File: config.mk
export PLATFORM = ihp-sg13g2
export DESIGN_NAME = xmega_regs_wport
export DESIGN_NICKNAME = d
export VERILOG_FILES = /design/src/rtl/xmega_regs_wport.sv
export SDC_FILE = /design/constraint.sdc
export NUM_CORES = 1
export LEC_CHECK = 0
export BUFFER_PORTS_ARGS = -buffer_cell sg13g2_buf_1
export CAP_MARGIN = 20
export CORE_AREA = 22 22 110 113
export DETAILED_ROUTE_END_ITERATION = 6
export DIE_AREA = 0 0 132 135
export PLACE_DENSITY = 0.84
export SLEW_MARGIN = 25
export SYNTH_ARGS = -nofsm -noshare
export SYNTH_HDL_FRONTEND = slang
export SYNTH_SLANG_ARGS = --single-unit
File: constraint.sdc
create_clock -name clk -period 1.7 [get_ports clk]
set_clock_uncertainty 0.1 [all_clocks]
set_input_delay 0 -clock clk [delete_from_list [all_inputs] [get_ports clk]]
set_output_delay 0 -clock clk [all_outputs]
set_load 0.05 [all_outputs]
File: src/rtl/xmega_regs_wport.sv
// Write-port sequencer for the xmega register file: zero-fill after reset, then
// fixed-priority sharing of the single write port between ALU, load FIFO and debug.
module xmega_regs_wport #(
    parameter string CLEAR_ON_RESET = "TRUE",
    parameter int    LD_DEPTH       = 2
) (
    input  logic        clk,
    input  logic        rst,
    input  logic [4:0]  alu_a,
    input  logic [15:0] alu_d,
    input  logic        alu_w,
    input  logic        alu_m,
    input  logic [4:0]  ld_a,
    input  logic [7:0]  ld_d,
    input  logic        ld_v,
    output logic        ld_full,
    output logic        ld_ovf,
    input  logic [4:0]  dbg_a,
    input  logic [7:0]  dbg_d,
    input  logic        dbg_req,
    output logic        dbg_ack,
    input  logic [4:0]  chk_a,
    output logic        chk_hit,
    output logic        busy,
    output logic [4:0]  rda,
    output logic [15:0] rd,
    output logic        rdw,
    output logic        rdm
);
    localparam bit DO_CLEAR = (CLEAR_ON_RESET == "TRUE");
    localparam int PW = $clog2(LD_DEPTH);
    localparam int CW = PW + 1;
    localparam logic [CW-1:0] DEPTH_C = CW'(LD_DEPTH);

    typedef enum logic {CLEAR, RUN} state_e;

    state_e        state_q, state_d;
    logic [3:0]    cnt_q, cnt_d;
    logic [PW-1:0] wr_ptr_q, wr_ptr_d, rd_ptr_q, rd_ptr_d;
    logic [CW-1:0] count_q, count_d;
    logic [4:0]    fa_q [LD_DEPTH];
    logic [4:0]    fa_d [LD_DEPTH];
    logic [7:0]    fd_q [LD_DEPTH];
    logic [7:0]    fd_d [LD_DEPTH];
    logic          ld_ovf_q, ld_ovf_d, ld_full_q, ld_full_d;
    logic          push, pop;
    logic [PW-1:0] idx;

    always_comb begin
        rda     = '0;
        rd      = '0;
        rdm     = 1'b0;
        rdw     = 1'b0;
        dbg_ack = 1'b0;
        pop     = 1'b0;
        if (!rst) begin
            if (state_q == CLEAR) begin
                rdw = 1'b1;
                rdm = 1'b1;
                rda = {1'b0, cnt_q};
            end else if (alu_w) begin
                rdw = 1'b1;
                rdm = alu_m;
                rda = alu_a;
                rd  = alu_d;
            end else if (count_q != '0) begin
                pop = 1'b1;
                rdw = 1'b1;
                rda = fa_q[rd_ptr_q];
                rd  = {8'h00, fd_q[rd_ptr_q]};
            end else if (dbg_req) begin
                rdw     = 1'b1;
                dbg_ack = 1'b1;
                rda     = dbg_a;
                rd      = {8'h00, dbg_d};
            end
        end
    end

    // Space is judged on the registered count, so a same-cycle pop never makes room.
    always_comb begin
        push     = ld_v && (state_q == RUN) && (count_q < DEPTH_C);
        state_d  = state_q;
        cnt_d    = cnt_q;
        wr_ptr_d = wr_ptr_q;
        rd_ptr_d = rd_ptr_q;
        count_d  = count_q;
        fa_d     = fa_q;
        fd_d     = fd_q;
        ld_ovf_d = ld_ovf_q;
        if (state_q == CLEAR) begin
            cnt_d = cnt_q + 4'd1;
            if (cnt_q == 4'hF) state_d = RUN;
        end
        if (push) begin
            fa_d[wr_ptr_q] = ld_a;
            fd_d[wr_ptr_q] = ld_d;
            wr_ptr_d       = wr_ptr_q + PW'(1);
        end
        if (pop) rd_ptr_d = rd_ptr_q + PW'(1);
        case ({push, pop})
            2'b10:   count_d = count_q + CW'(1);
            2'b01:   count_d = count_q - CW'(1);
            default: count_d = count_q;
        endcase
        if (ld_v && !push) ld_ovf_d = 1'b1;
        ld_full_d = (state_d == CLEAR) || (count_d == DEPTH_C);
    end

    always_comb begin
        chk_hit = 1'b0;
        idx     = '0;
        for (int k = 0; k < LD_DEPTH; k++) begin
            idx = rd_ptr_q + PW'(k);
            if ((CW'(k) < count_q) && (fa_q[idx] == chk_a)) chk_hit = 1'b1;
        end
    end

    always_ff @(posedge clk) begin
        if (rst) begin
            state_q   <= DO_CLEAR ? CLEAR : RUN;
            cnt_q     <= '0;
            wr_ptr_q  <= '0;
            rd_ptr_q  <= '0;
            count_q   <= '0;
            ld_ovf_q  <= 1'b0;
            ld_full_q <= DO_CLEAR;
        end else begin
            state_q   <= state_d;
            cnt_q     <= cnt_d;
            wr_ptr_q  <= wr_ptr_d;
            rd_ptr_q  <= rd_ptr_d;
            count_q   <= count_d;
            ld_ovf_q  <= ld_ovf_d;
            ld_full_q <= ld_full_d;
        end
    end

    always_ff @(posedge clk) begin
        fa_q <= fa_d;
        fd_q <= fd_d;
    end

    assign ld_full = rst | ld_full_q;
    assign ld_ovf  = ld_ovf_q;
    assign busy    = rst ? DO_CLEAR : (state_q == CLEAR);
endmodule

Word level (Yosys, flattened, before mapping):

Index checks and enable logic that the tools add are counted.

* bits in registers: 37
* latch bits: 0
* memory bits (writable): 0
* bits in read-only memories: 0
* input bits: 58
* output and inout port bits: 28
* word-level logic and storage cells: 91
* memories: 0

* $add $sub $neg: 5
* multiply operators: 0
* divide/modulo/power cells: 0
* magnitude comparators: 7
* equal/unequal tests: 6
* shift operators: 0
* mux-type cells: 47
* bitwise logic cells: 6
* reductions and logical operators: 9

Operator list (count)
* 2-to-1 mux 5 bit: 12
* 2-to-1 mux 16 bit: 3
* 2-to-1 mux 8 bit: 6
* 2-to-1 mux 1 bit: 21
* bitwise mux 16 bit: 1
* bitwise mux 10 bit: 1
* equality test 5 bit: 2
* demux 8 bit (select 1 bit): 1
* greater-or-equal comparator 2 bit, second input constant: 3
* logical AND 1 bit: 6
* NOT 1 -> 2 bit: 3
* demux 5 bit (select 1 bit): 1
* adder 4 x 1 -> 4 bit, second input constant: 1
* equality test 2 bit, second input constant: 2
* equality test 4 bit, second input constant: 1
* less-than comparator 1 x 2 -> 1 bit, first input constant: 2
* one-hot mux 2 bit (2 select lines): 1
* adder 1 bit, second input constant: 2
* adder 2 x 1 -> 2 bit, second input constant: 1
* equality test 2 x 1 -> 1 bit, second input constant: 1
* less-than comparator 2 x 1 -> 1 bit, second input constant: 1
* less-than comparator 2 bit, second input constant: 1
* NOT 1 bit: 2
* nonzero test 2 bit: 1
* other kinds (4): 4

Depth between registers and ports, before layout:

Gate-level depths: netlist of the first run.

* depth in word-level cells: 9
* mapped depth: 8

Worst setup path after synthesis of the first run:

No wires, ideal clock.

* path kind: reg-to-output
* from: register count_q[1]
* to: output rda[0]
* arrival time: 1235 ps
* data required time: 1600 ps
* path slack: 365 ps
* stages on the path, launching flop included: 7
* cell sequence: dfrbpq_1 > buf_8 > or2_1 > buf_2 > buf_2 > a21oi_1 > nor4_1

* cells in the longest elaborated chain, start to end: 5

Ends and longest elaborated chain
* start: declaration: line 40 `logic [CW-1:0] count_q, count_d;`
* start signal: assignment: line 133 `count_q <= count_d;`
* nonzero test 2 bit: line 66 `end else if (count_q != '0) begin`
* 2-to-1 mux 5 bit: line 66
* 2-to-1 mux 5 bit: line 61 `end else if (alu_w) begin`
* 2-to-1 mux 5 bit: line 57 `if (state_q == CLEAR) begin`
* 2-to-1 mux 5 bit: line 56 `if (!rst) begin`
* end: declaration: line 25 `output logic [4:0] rda,`

Every way passes these cells.

Worst setup path after layout of the first run:

* from: register count_q[0]
* to: output rd[0]

* cells in the longest elaborated chain, start to end: 5

Ends and longest elaborated chain
* nonzero test 2 bit: line 66
* 2-to-1 mux 8 bit: line 66
* 2-to-1 mux 16 bit: line 61
* 2-to-1 mux 16 bit: line 57
* 2-to-1 mux 16 bit: line 56
* end: declaration: line 26 `output logic [15:0] rd,`

Every way passes these cells.

==> metrics.md, run 1 <==
| Metric | Value |
|---|---|
| CP Launch Point | `count_q[0]` |
| Clk sinks | `37` |
| WL/cell | `24.48 um` |
| Layout Utilization | `0.7139` |
| Placed inst area | `0.005051 mm^2` |
| Starting Density | `0.5502` |
| Total gr overflow | `0` |
| Final min period | `1.561 ns` |
| I/O Buffers | `85` |
| Vias in the first global route | `2220` |
| CP endpoint | `rd[0]` |
| Die Span X | `132 um` |
| Max FO, Critical Path | `8` |
| Syn Area/Cell | `16.94 um^2` |
| Commonest non-fill, non-tap cell in the layout | `buf_1` |
| Reg2reg start | `count_q[1]` |
| Core Area | `0.007637 mm^2` |
| Fin area | `0.005452 mm^2` |
| Worst slew margin | `0.8899` |
| Synthesis Warnings | `1` |
| Pin count of the biggest net entering global routing | `9` |
| DRC Markers | `0` |
| CTS buffer count | `9` |
| Fin nets | `454` |
| Layout area overhead | `29.75%` |
| Num ports | `86` |
| Synth Instances | `248` |
| CTS HTree Levels | `3` |
| Fin cells | `397` |
| HP Class | `input port to flip-flop` |
| Final wirelength | `9.719 mm` |
| R2r worst-path depth | `4` |
| CTS tree | `built` |
| Setup violations, final | `0` |
| Detail Route Antenna Nets | `0` |
| Fillers | `361` |
| Share of cells above drive strength 1 | `0.05290` |
| Critical path, cell by cell | `nor2_2 > buf_1 > buf_1 > nor2_1 > nor3_1 > a21oi_1 > nor2_1 > buf_1` |
| Final WS setup | `0.1387 ns` |
| Worst slew pin tran | `0.2760 ns` |
| Simple-gate share of the synthesized area | `0.1973` |
| Final Hold Fails | `0` |
| WP data arrival | `1.46 ns` |
| FF-to-FF End | `fd_q[0]` |
| Sequential share of the synthesized area | `0.4314` |
| CP startpoint kind | `flip-flop` |
| Most frequent cells in the layout | `95 x buf_1, 44 x mux2_1, 37 x dfrbpq_1, 37 x tiehi, 35 x nor2_1` |
| Worst setup EP type | `output pin` |
| Max-fanout violation count | `0` |
| Max Clk Rate | `640.5 MHz` |
| PwrDens | `333.0 mW/mm^2` |
| Synth unique cells | `27` |
| Most numerous cell on the critical path | `buf_1` |
| Design Power | `1816 uW` |
| Critical path type | `flip-flop to output pin` |
| #FFs+latches synth | `37` |
| DP HPWL | `7.781 mm` |
| Initial DRT Pass Iterations | `4` |
| Status | `finished, final reports clean` |
| Max Slew Vio Count | `0` |
| CP peak stage delay | `0.24 ns` |
| Proportion of synthesized area in mux cells | `0.1900` |
| Gr usage total | `0.07791` |
| Root Driver | `buf_4` |
| Initial antenna violation count | `0` |
| Post-route clock period utilization | `0.9184` |
| # Taps | `0` |
| Main combinational cell family by area after synthesis | `simple AND/OR/NAND/NOR gates` |
| Row count | `23` |
| Vias per cell | `5.345` |
| # Post-CTS Setup Buffers | `0` |
| Post-synthesis xor/xnor area fraction | `0.05181` |
| Clk Latency, worst-skew pair | `0.23 ns` |
| Placed cells | `370` |
| Gpl congestion | `0.5892` |
| Detailed Route Iter0 Violations | `134` |
| Clock Path Buffers | `2` |
| First-pass GRT wire length | `15.09 mm` |
| Place WS | `0.3667 ns` |
| Most used flip-flop cell after synthesis | `dfrbpq_1` |
| Vias | `2122` |
| Compound-gate portion of the synthesized area | `0.07512` |
| Reg-to-reg setup timing slack | `0.41 ns` |
| Die Area | `0.01782 mm^2` |
| Number of max-cap violations | `0` |
| CTS clk-pin slew, worst paths | `0.04 ns` |
| Worst Path Required | `1.60 ns` |
| P_leak | `0.1663 uW` |
| Die Y | `135 um` |
| ANT cells | `0` |
| Worst VDD drop | `2486 uV` |
| Crit path max-delay cell type | `dfrbpq_1` |
| Cell area after synthesis | `0.004202 mm^2` |
==> per-layer routing <==
layer	routed length (um)	global-route usage
Metal2	5056	0.2045
Metal3	4332	0.1189
Metal4	315	0
Metal5	14	0
==> kinds of logic after synthesis <==
group / after synthesis
AOI/OAI and AO/OA: 34
xor gates and xnor gates: 15
buffers and inverters: 21
DFF: 37
muxes: 44
other: 1
and+or+nand+nor: 96
==> report_power, final <==
group	switching, uW	internal [uW]
clock	211	199
combinational	82.7	90.2
sequential	17.0	1220
==> state kept, by name, indices dropped and copies added (netlist names) <==
| signal | count |
|---|---|
| fd_q | 16 |
| fa_q | 10 |
| cnt_q | 4 |
| count_q | 2 |
| ld_full_q | 1 |
| ld_ovf | 1 |
| rd_ptr_q | 1 |
| state_q | 1 |
| wr_ptr_q | 1 |
==> synth_stat cells, drive strengths merged, types with 4 or more instances <==
library cell | n | share of area
nand2 | 9 | 0.016
xor2 | 12 | 0.041
nand3 | 9 | 0.019
inv | 4 | 0.0052
buf | 17 | 0.047
nor4 | 5 | 0.013
dfrbpq | 37 | 0.43
a21oi | 24 | 0.052
nor3 | 12 | 0.026
and3 | 4 | 0.012
nor2 | 37 | 0.066
and2 | 9 | 0.019
o21ai | 8 | 0.017
mux2 | 44 | 0.19
==> per-stage QoR <==
| step | TNS, ns | hold WS, ns |
|---|---|---|
| 6_report | 0 | 0.09264 |
| 5_1_grt | -0.01569 | 0.09725 |
| 4_1_cts | 0 | 0.08536 |
| 3_5_place_dp | 0 | 0.1046 |
| 3_3_place_gp | 0 | 0.1017 |
| 2_1_floorplan | 0 | 0.01615 |
==> final cells by class <==
cell class                 count  area, um^2  area share
clock inverter                 3       16.33    0.002995
multi-input combinational    189        2161      0.3963
timing repair buffer         118        1041      0.1910
inverter                       4       21.77    0.003993
sequential                    37        1813      0.3324
clock buffer                   9       130.6     0.02396
tie                           37       268.5     0.04925
==> worst max-delay path, delay by kind of cell (launching register included) <==
family	cells	cell delay [ns]
AOI/OAI and AO/OA	1	0.05
and+or+nand+nor	4	0.38
DFF	1	0.24
buffers and inverters	3	0.55
==> worst min-delay path by stage <==
stage	startpoint	to	slack, ns	cells past startpoint
floorplan	ld_v	ld_ovf	0.02	2
global placement	ld_d[2]	fd_q[10]	0.10	2
detailed placement	ld_a[3]	fa_q[8]	0.10	2
CTS	alu_w	count_q[1]	0.09	4
global route	alu_w	count_q[1]	0.1	4
finish	alu_w	count_q[1]	0.09	4
==> what timing repair did <==
| item | CTS | global route |
|---|---|---|
| hold buffers | 15 | 0 |
| setup endpoints to repair | 0 | 4 |
| gates resized for setup | 0 | 3 |
| hold endpoints to repair | 29 | 0 |
(Power assumes the default switching activity.)
==> run 2: changes to the inputs <==
--- a/config.mk
+++ b/config.mk
@@ -7,10 +7,10 @@
 export LEC_CHECK = 0
 export BUFFER_PORTS_ARGS = -buffer_cell sg13g2_buf_1
 export CAP_MARGIN = 20
-export CORE_AREA = 22 22 110 113
+export CORE_AREA = 18 18 117 120
 export DETAILED_ROUTE_END_ITERATION = 6
-export DIE_AREA = 0 0 132 135
-export PLACE_DENSITY = 0.84
+export DIE_AREA = 0 0 135 138
+export PLACE_DENSITY = 0.68
 export SLEW_MARGIN = 25
 export SYNTH_ARGS = -nofsm -noshare
 export SYNTH_HDL_FRONTEND = slang
==> metrics.md, run 2 (synthesized netlist as in run 1, its figures left out) <==
| Metric | Value |
|---|---|
| P_leak | `0.2827 uW (was 0.1663 uW)` |
| Vias | `2047 (was 2122)` |
| PwrDens | `330.3 mW/mm^2 (was 333.0 mW/mm^2)` |
| Layout area overhead | `29.88% (was 29.75%)` |
| Gr usage total | `0.06710 (was 0.07791)` |
| WL/cell | `22.34 um (was 24.48 um)` |
| Row count | `26 (was 23)` |
| Die Y | `138 um (was 135 um)` |
| Metal3 wire len | `3.700 mm (was 4.332 mm)` |
| Worst slew pin tran | `0.2607 ns (was 0.2760 ns)` |
| R2r worst-path depth | `4 (unchanged)` |
| Most frequent cells in the layout | `100 x buf_1, 44 x mux2_1, 37 x dfrbpq_1, 37 x tiehi, 34 x nor2_1 (was 95 x buf_1, 44 x mux2_1, 37 x dfrbpq_1, 37 x tiehi, 35 x nor2_1)` |
| FF-to-FF End | `fd_q[7] (was fd_q[0])` |
| DP HPWL | `7.385 mm (was 7.781 mm)` |
| Root Driver | `buf_4 (unchanged)` |
| Status | `finished, final reports clean (unchanged)` |
| Gpl congestion | `0.5019 (was 0.5892)` |
| Largest Register | `fd_q (unchanged)` |
| # Post-CTS Setup Buffers | `0 (unchanged)` |
| Clk sinks | `37 (unchanged)` |
| ANT cells | `0 (unchanged)` |
| Placed inst area | `0.005044 mm^2 (was 0.005051 mm^2)` |
| WP data arrival | `1.44 ns (was 1.46 ns)` |
| DRC Markers | `0 (unchanged)` |
| Reg-to-reg setup timing slack | `0.42 ns (was 0.41 ns)` |
| Die Area | `0.01863 mm^2 (was 0.01782 mm^2)` |
| Psw | `296.5 uW (was 310.9 uW)` |
| Clock Path Buffers | `2 (unchanged)` |
| Vias in the first global route | `2098 (was 2220)` |
| Max Clk Rate | `650.3 MHz (was 640.5 MHz)` |
| Hold path endpoint | `rd[11] (was count_q[1])` |
| Commonest non-fill, non-tap cell in the layout | `buf_1 (unchanged)` |
| Design Power | `1803 uW (was 1816 uW)` |
| Int Power | `1506 uW (was 1505 uW)` |
| Placed cells | `371 (was 370)` |
| Min-delay src | `alu_d[11] (was alu_w)` |
| Fin cells | `399 (was 397)` |
| Starting Density | `0.4345 (was 0.5502)` |
| Metal4 WL | `160 um (was 315 um)` |
| Share of cells above drive strength 1 | `0.04511 (was 0.05290)` |
| Initial antenna violation count | `0 (unchanged)` |
| Metal3 Usage GRT | `0.09959 (was 0.1189)` |
| Vias per cell | `5.130 (was 5.345)` |
| CP Launch Point | `state_q (was count_q[0])` |
| I/O Buffers | `85 (unchanged)` |
| Detail Route Antenna Nets | `0 (unchanged)` |
| Wire length on Metal2 | `5.052 mm (was 5.056 mm)` |
| Final min period | `1.538 ns (was 1.561 ns)` |
| Max Slew Vio Count | `0 (unchanged)` |
| Initial DRT Pass Iterations | `5 (was 4)` |
| CTS buffer count | `9 (unchanged)` |
| Metal4 usage | `0 (unchanged)` |
| Fin nets | `456 (was 454)` |
| Layout Utilization | `0.5644 (was 0.7139)` |
| Max-fanout violation count | `0 (unchanged)` |
| Unrepaired setup endpoints after global routing | `no` |
| Reg power frac | `0.683 (was 0.679)` |
| Final Hold Fails | `0 (unchanged)` |
| Max reg flops | `16 (unchanged)` |
| Biggest regs | `fd_q: 16 flops, fa_q: 10 flops, cnt_q: 4 flops (unchanged)` |
| Sw frac | `0.1645 (was 0.1712)` |
| Setup violations, final | `0 (unchanged)` |
| Reg2reg start | `state_q (was count_q[1])` |
| CP startpoint kind | `flip-flop (unchanged)` |
| Combinational power share | `0.096 (was 0.095)` |
| First-pass GRT wire length | `13.54 mm (was 15.09 mm)` |
| Pin count of the biggest net entering global routing | `9 (unchanged)` |
| Final wirelength | `8.913 mm (was 9.719 mm)` |
| Max FO, Critical Path | `8 (unchanged)` |
| Worst setup EP type | `output pin (unchanged)` |
| Worst Path Required | `1.60 ns (about the same)` |
| Fin Setup TNS | `0 ns (unchanged)` |
| Num ports | `86 (unchanged)` |
| Die Span X | `135 um (was 132 um)` |
| GR Util Metal2 | `0.1766 (was 0.2045)` |
| Worst VDD drop | `2346 uV (was 2486 uV)` |
| Post-route clock period utilization | `0.9046 (was 0.9184)` |
| Core Area | `0.009671 mm^2 (was 0.007637 mm^2)` |
| Worst slew margin | `0.8960 (was 0.8899)` |
| CTS tree | `built (unchanged)` |
| Worst hold path cell count | `3 (was 4)` |
| Gr busiest metal | `Metal2 (unchanged)` |
| CTS HTree Levels | `3 (unchanged)` |
| Clock network fraction of total power | `0.220 (was 0.226)` |
| Critical path type | `flip-flop to output pin (unchanged)` |
| Number of max-cap violations | `0 (unchanged)` |
| Total gr overflow | `0 (unchanged)` |
| Detailed Route Iter0 Violations | `125 (was 134)` |
| # Taps | `0 (unchanged)` |
| HP Class | `input port to output pin (was input port to flip-flop)` |
| CTS clk-pin slew, worst paths | `0.04 ns (about the same)` |
| Fin area | `0.005458 mm^2 (was 0.005452 mm^2)` |
| Clk Latency, worst-skew pair | `0.23 ns (about the same)` |
-- run 2: worst max-delay path by stage --
stage                     cells past startpoint  endpoint  slack [ns]
after floorplan                               6    rda[0]        0.37
after global placement                        5    rd[10]        0.35
after detailed placement                      5    rd[13]        0.28
after CTS                                     5    rd[13]        0.02
after global routing                          7     rd[1]        0.01
final                                         5    rd[13]        0.16
-- run 2: power by group through the flow --
stage / clock network (uW) / registers [uW] / logic (uW)
floorplan: 0 / 1240 / 93.4
global placement: 0 / 1250 / 148
detailed placement: 0 / 1250 / 150
CTS: 412 / 1230 / 173
global route: 453 / 1230 / 191
finish: 397 / 1230 / 174
-- run 2: through the flow --
step / hold WS [ns] / worst slack (ns)
floorplan: 0.01615 / 0.3651
global placement: 0.1028 / 0.3473
detailed placement: 0.1043 / 0.2806
CTS: 0.1855 / 0.02365
global route: 0.1943 / 0.01044
finish: 0.1862 / 0.1622
-- run 2: layout make-up --
class                      instances  area, um^2
fill                             570        4213
multi-input combinational        189        2165
sequential                        37        1813
timing repair buffer             120        1043
tie                               37       268.5
clock buffer                       9       130.6
inverter                           4       21.77
clock inverter                     3       16.33
-- run 2: critical path, stage by stage, from the launching register on --
cell,delay (ns)
dfrbpq_1,0.24
buf_1,0.15
nand2b_1,0.26
nor2_2,0.22
and2_1,0.14
buf_1,0.21
-- run 2: layer usage --
| metal | share of wire | up-vias |
|---|---|---|
| Metal2 | 0.57 | 868 |
| Metal5 | 0 | - |
| Metal3 | 0.42 | 32 |
| Metal1 | - | 1147 |
| Metal4 | 0.018 | 0 |
-- run 2: repair_timing --
action / in CTS / in global routing
hold buffers: 16 / 0
endpoints found under the setup margin: 0 / 9
gates resized for setup: 0 / 2
endpoints found under the hold margin: 29 / 0
==> run 3: changes to the inputs <==
--- a/config.mk
+++ b/config.mk
@@ -7,10 +7,12 @@
 export LEC_CHECK = 0
 export BUFFER_PORTS_ARGS = -buffer_cell sg13g2_buf_1
 export CAP_MARGIN = 20
+export CELL_PAD_IN_SITES_DETAIL_PLACEMENT = 1
+export CELL_PAD_IN_SITES_GLOBAL_PLACEMENT = 1
 export CORE_AREA = 18 18 117 120
 export DETAILED_ROUTE_END_ITERATION = 6
 export DIE_AREA = 0 0 135 138
-export PLACE_DENSITY = 0.68
+export PLACE_DENSITY = 0.85
 export SLEW_MARGIN = 25
 export SYNTH_ARGS = -nofsm -noshare
 export SYNTH_HDL_FRONTEND = slang
==> constraint.sdc (replaced) <==
create_clock -name clk -period 1.7 [get_ports clk]
set_clock_uncertainty 0.1 [all_clocks]
set_input_delay 0 -clock clk [delete_from_list [all_inputs] [get_ports clk]]
set_output_delay 0 -clock clk [all_outputs]
set_load 0.01 [all_outputs]
==> metrics.md, run 3 (synthesized netlist as in run 1, its figures left out) <==
| Metric | Value |
|---|---|
| Status | `finished, final reports clean (unchanged)` |
| HP Class | `input port to output pin (unchanged)` |
| Fin nets | `455 (was 456)` |
| WL/cell | `25.80 um (was 22.34 um)` |
| Max Clk Rate | `667.5 MHz (was 650.3 MHz)` |
| First-pass GRT wire length | `15.90 mm (was 13.54 mm)` |
| Reg-to-reg setup timing slack | `0.47 ns (was 0.42 ns)` |
| Vias in the first global route | `2321 (was 2098)` |
| # Taps | `0 (unchanged)` |
| Gpl congestion | `0.5315 (was 0.5019)` |
| Final wirelength | `10.27 mm (was 8.913 mm)` |
| Pin count of the biggest net entering global routing | `9 (unchanged)` |
| Die Y | `138 um (unchanged)` |
| Clk sinks | `37 (unchanged)` |
| Share of cells above drive strength 1 | `0.04020 (was 0.04511)` |
| Max-fanout violation count | `0 (unchanged)` |
| DP HPWL | `8.320 mm (was 7.385 mm)` |
| CP peak stage delay | `0.25 ns (was 0.26 ns)` |
| Die Area | `0.01863 mm^2 (unchanged)` |
| Vias per cell | `5.399 (was 5.130)` |
| FF-to-FF End | `fa_q[6] (was fd_q[7])` |
| Setup violations, final | `0 (unchanged)` |
| Core Area | `0.009671 mm^2 (unchanged)` |
| Critical path, cell by cell | `buf_2 > mux2_1 > xor2_1 > nor4_1 > nand3_1 > nand2_1 > buf_1 (was buf_1 > nand2b_1 > nor2_2 > and2_1 > buf_1)` |
| DRC Markers | `0 (unchanged)` |
| ANT cells | `0 (unchanged)` |
| Reg2reg start | `count_q[1] (was state_q)` |
| Root Driver | `buf_4 (unchanged)` |
| Row count | `26 (unchanged)` |
| Max FO, Critical Path | `8 (unchanged)` |
| Total gr overflow | `0 (unchanged)` |
| Number of max-cap violations | `0 (unchanged)` |
| Gr usage total | `0.07725 (was 0.06710)` |
| Starting Density | `0.4345 (unchanged)` |
| Initial DRT Pass Iterations | `4 (was 5)` |
| R2r worst-path depth | `5 (was 4)` |
| Clock Path Buffers | `2 (unchanged)` |
| Biggest regs | `fd_q: 16 flops, fa_q: 10 flops, cnt_q: 4 flops (unchanged)` |
| Final WS setup | `0.2020 ns (was 0.1622 ns)` |
| Hold Slack | `0.09466 ns (was 0.1862 ns)` |
| CTS HTree Levels | `3 (unchanged)` |
| Fin Setup TNS | `0 ns (unchanged)` |
| Most frequent cells in the layout | `101 x buf_1, 44 x mux2_1, 37 x dfrbpq_1, 37 x tiehi, 35 x nor2_1 (was 100 x buf_1, 44 x mux2_1, 37 x dfrbpq_1, 37 x tiehi, 34 x nor2_1)` |
| Max reg flops | `16 (unchanged)` |
| Num ports | `86 (unchanged)` |
| CTS tree | `built (unchanged)` |
| Worst Path Required | `1.60 ns (about the same)` |
| Worst slew margin | `0.8887 (was 0.8960)` |
| Initial antenna violation count | `0 (unchanged)` |
| Commonest non-fill, non-tap cell in the layout | `buf_1 (unchanged)` |
| Worst slew pin tran | `0.2790 ns (was 0.2607 ns)` |
| Final min period | `1.498 ns (was 1.538 ns)` |
| Detailed Route Iter0 Violations | `114 (was 125)` |
| Place WS | `0.3519 ns (was 0.2806 ns)` |
| Largest Register | `fd_q (unchanged)` |
| Max Slew Vio Count | `0 (unchanged)` |
| Min-delay src | `alu_d[10] (was alu_d[11])` |
| Worst setup EP type | `output pin (unchanged)` |
| CTS buffer count | `9 (unchanged)` |
| Final Hold Fails | `0 (unchanged)` |
| Worst hold path cell count | `3 (unchanged)` |
| Critical path type | `flip-flop to output pin (unchanged)` |
| Worst VDD drop | `3414 uV (was 2346 uV)` |
| Layout area overhead | `28.89% (was 29.88%)` |
| Unrepaired setup endpoints after global routing | `no (unchanged)` |
| Clk Latency, worst-skew pair | `0.23 ns (about the same)` |
| WP data arrival | `1.40 ns (was 1.44 ns)` |
| I/O Buffers | `85 (unchanged)` |
| CP startpoint kind | `flip-flop (unchanged)` |
| CTS clk-pin slew, worst paths | `0.04 ns (about the same)` |
| PwrDens | `332.3 mW/mm^2 (was 330.3 mW/mm^2)` |
| Detail Route Antenna Nets | `0 (unchanged)` |
| P_leak | `0.2493 uW (was 0.2827 uW)` |
| Vias | `2149 (was 2047)` |
| Die Span X | `135 um (unchanged)` |
| Crit path max-delay cell type | `dfrbpq_1 (was nand2b_1)` |
| Post-route clock period utilization | `0.8812 (was 0.9046)` |
| Hold path endpoint | `rd[10] (was rd[11])` |
| Fillers | `689 (was 570)` |
run 3: worst max path at each step:
stage,from,to,slack [ns]
2_1_floorplan,count_q[1],fa_q[3],0.67
3_3_place_gp,rd_ptr_q,chk_hit,0.44
3_5_place_dp,rd_ptr_q,chk_hit,0.35
4_1_cts,rd_ptr_q,chk_hit,0.10
5_1_grt,rd_ptr_q,chk_hit,0.03
6_report,rd_ptr_q,chk_hit,0.20
run 3: layout make-up:
class	count	area, um^2	share of cell area
tie	37	268.5	0.04958
clock buffer	9	130.6	0.02412
sequential	37	1813	0.3347
timing repair buffer	119	1005	0.1856
clock inverter	3	16.33	0.003015
inverter	4	21.77	0.004020
multi-input combinational	189	2161	0.3990
run 3: stage by stage:
stage / area [um^2] / cells / power, uW / util
floorplan: 4463 / 284 / 1325 / -
global placement: 5022 / 371 / 1381 / 0.5193
detailed placement: 5022 / 371 / 1388 / 0.5193
CTS: 5414 / 398 / 1814 / 0.5599
global route: 5416 / 398 / 1874 / 0.5600
finish: 5416 / 398 / 1800 / 0.5600
run 3: routing by layer:
layer / GRT usage / wire length (um) / vias to the layer above
Metal1: - / - / 1147
Metal2: 0.2045 / 5966 / 966
Metal3: 0.1122 / 4099 / 36
Metal4: 0.001956 / 202 / 0
Metal5: 0 / 0 / -
run 3: timing repair:
action | in CTS | in global routing
endpoints found under the setup margin | 0 | 1
hold buffers | 15 | 0
gates resized for setup | 0 | 1
setup buffers | 0 | 0
hold endpoints to repair | 29 | 0
run 3: report_power, final:
part | internal [uW] | total (uW) | switching (uW)
combinational | 89.5 | 164 | 74.8
clock | 199 | 403 | 204
sequential | 1220 | 1230 | 16.8
total | 1500 | 1800 | 295
run 3: worst max-delay path: cells and delay by family, from the launching register on:
kind	cells	cell delay, ns
xor gates and xnor gates	1	0.10
DFF	1	0.25
muxes	1	0.19
and+or+nand+nor	3	0.36
buffers and inverters	2	0.26
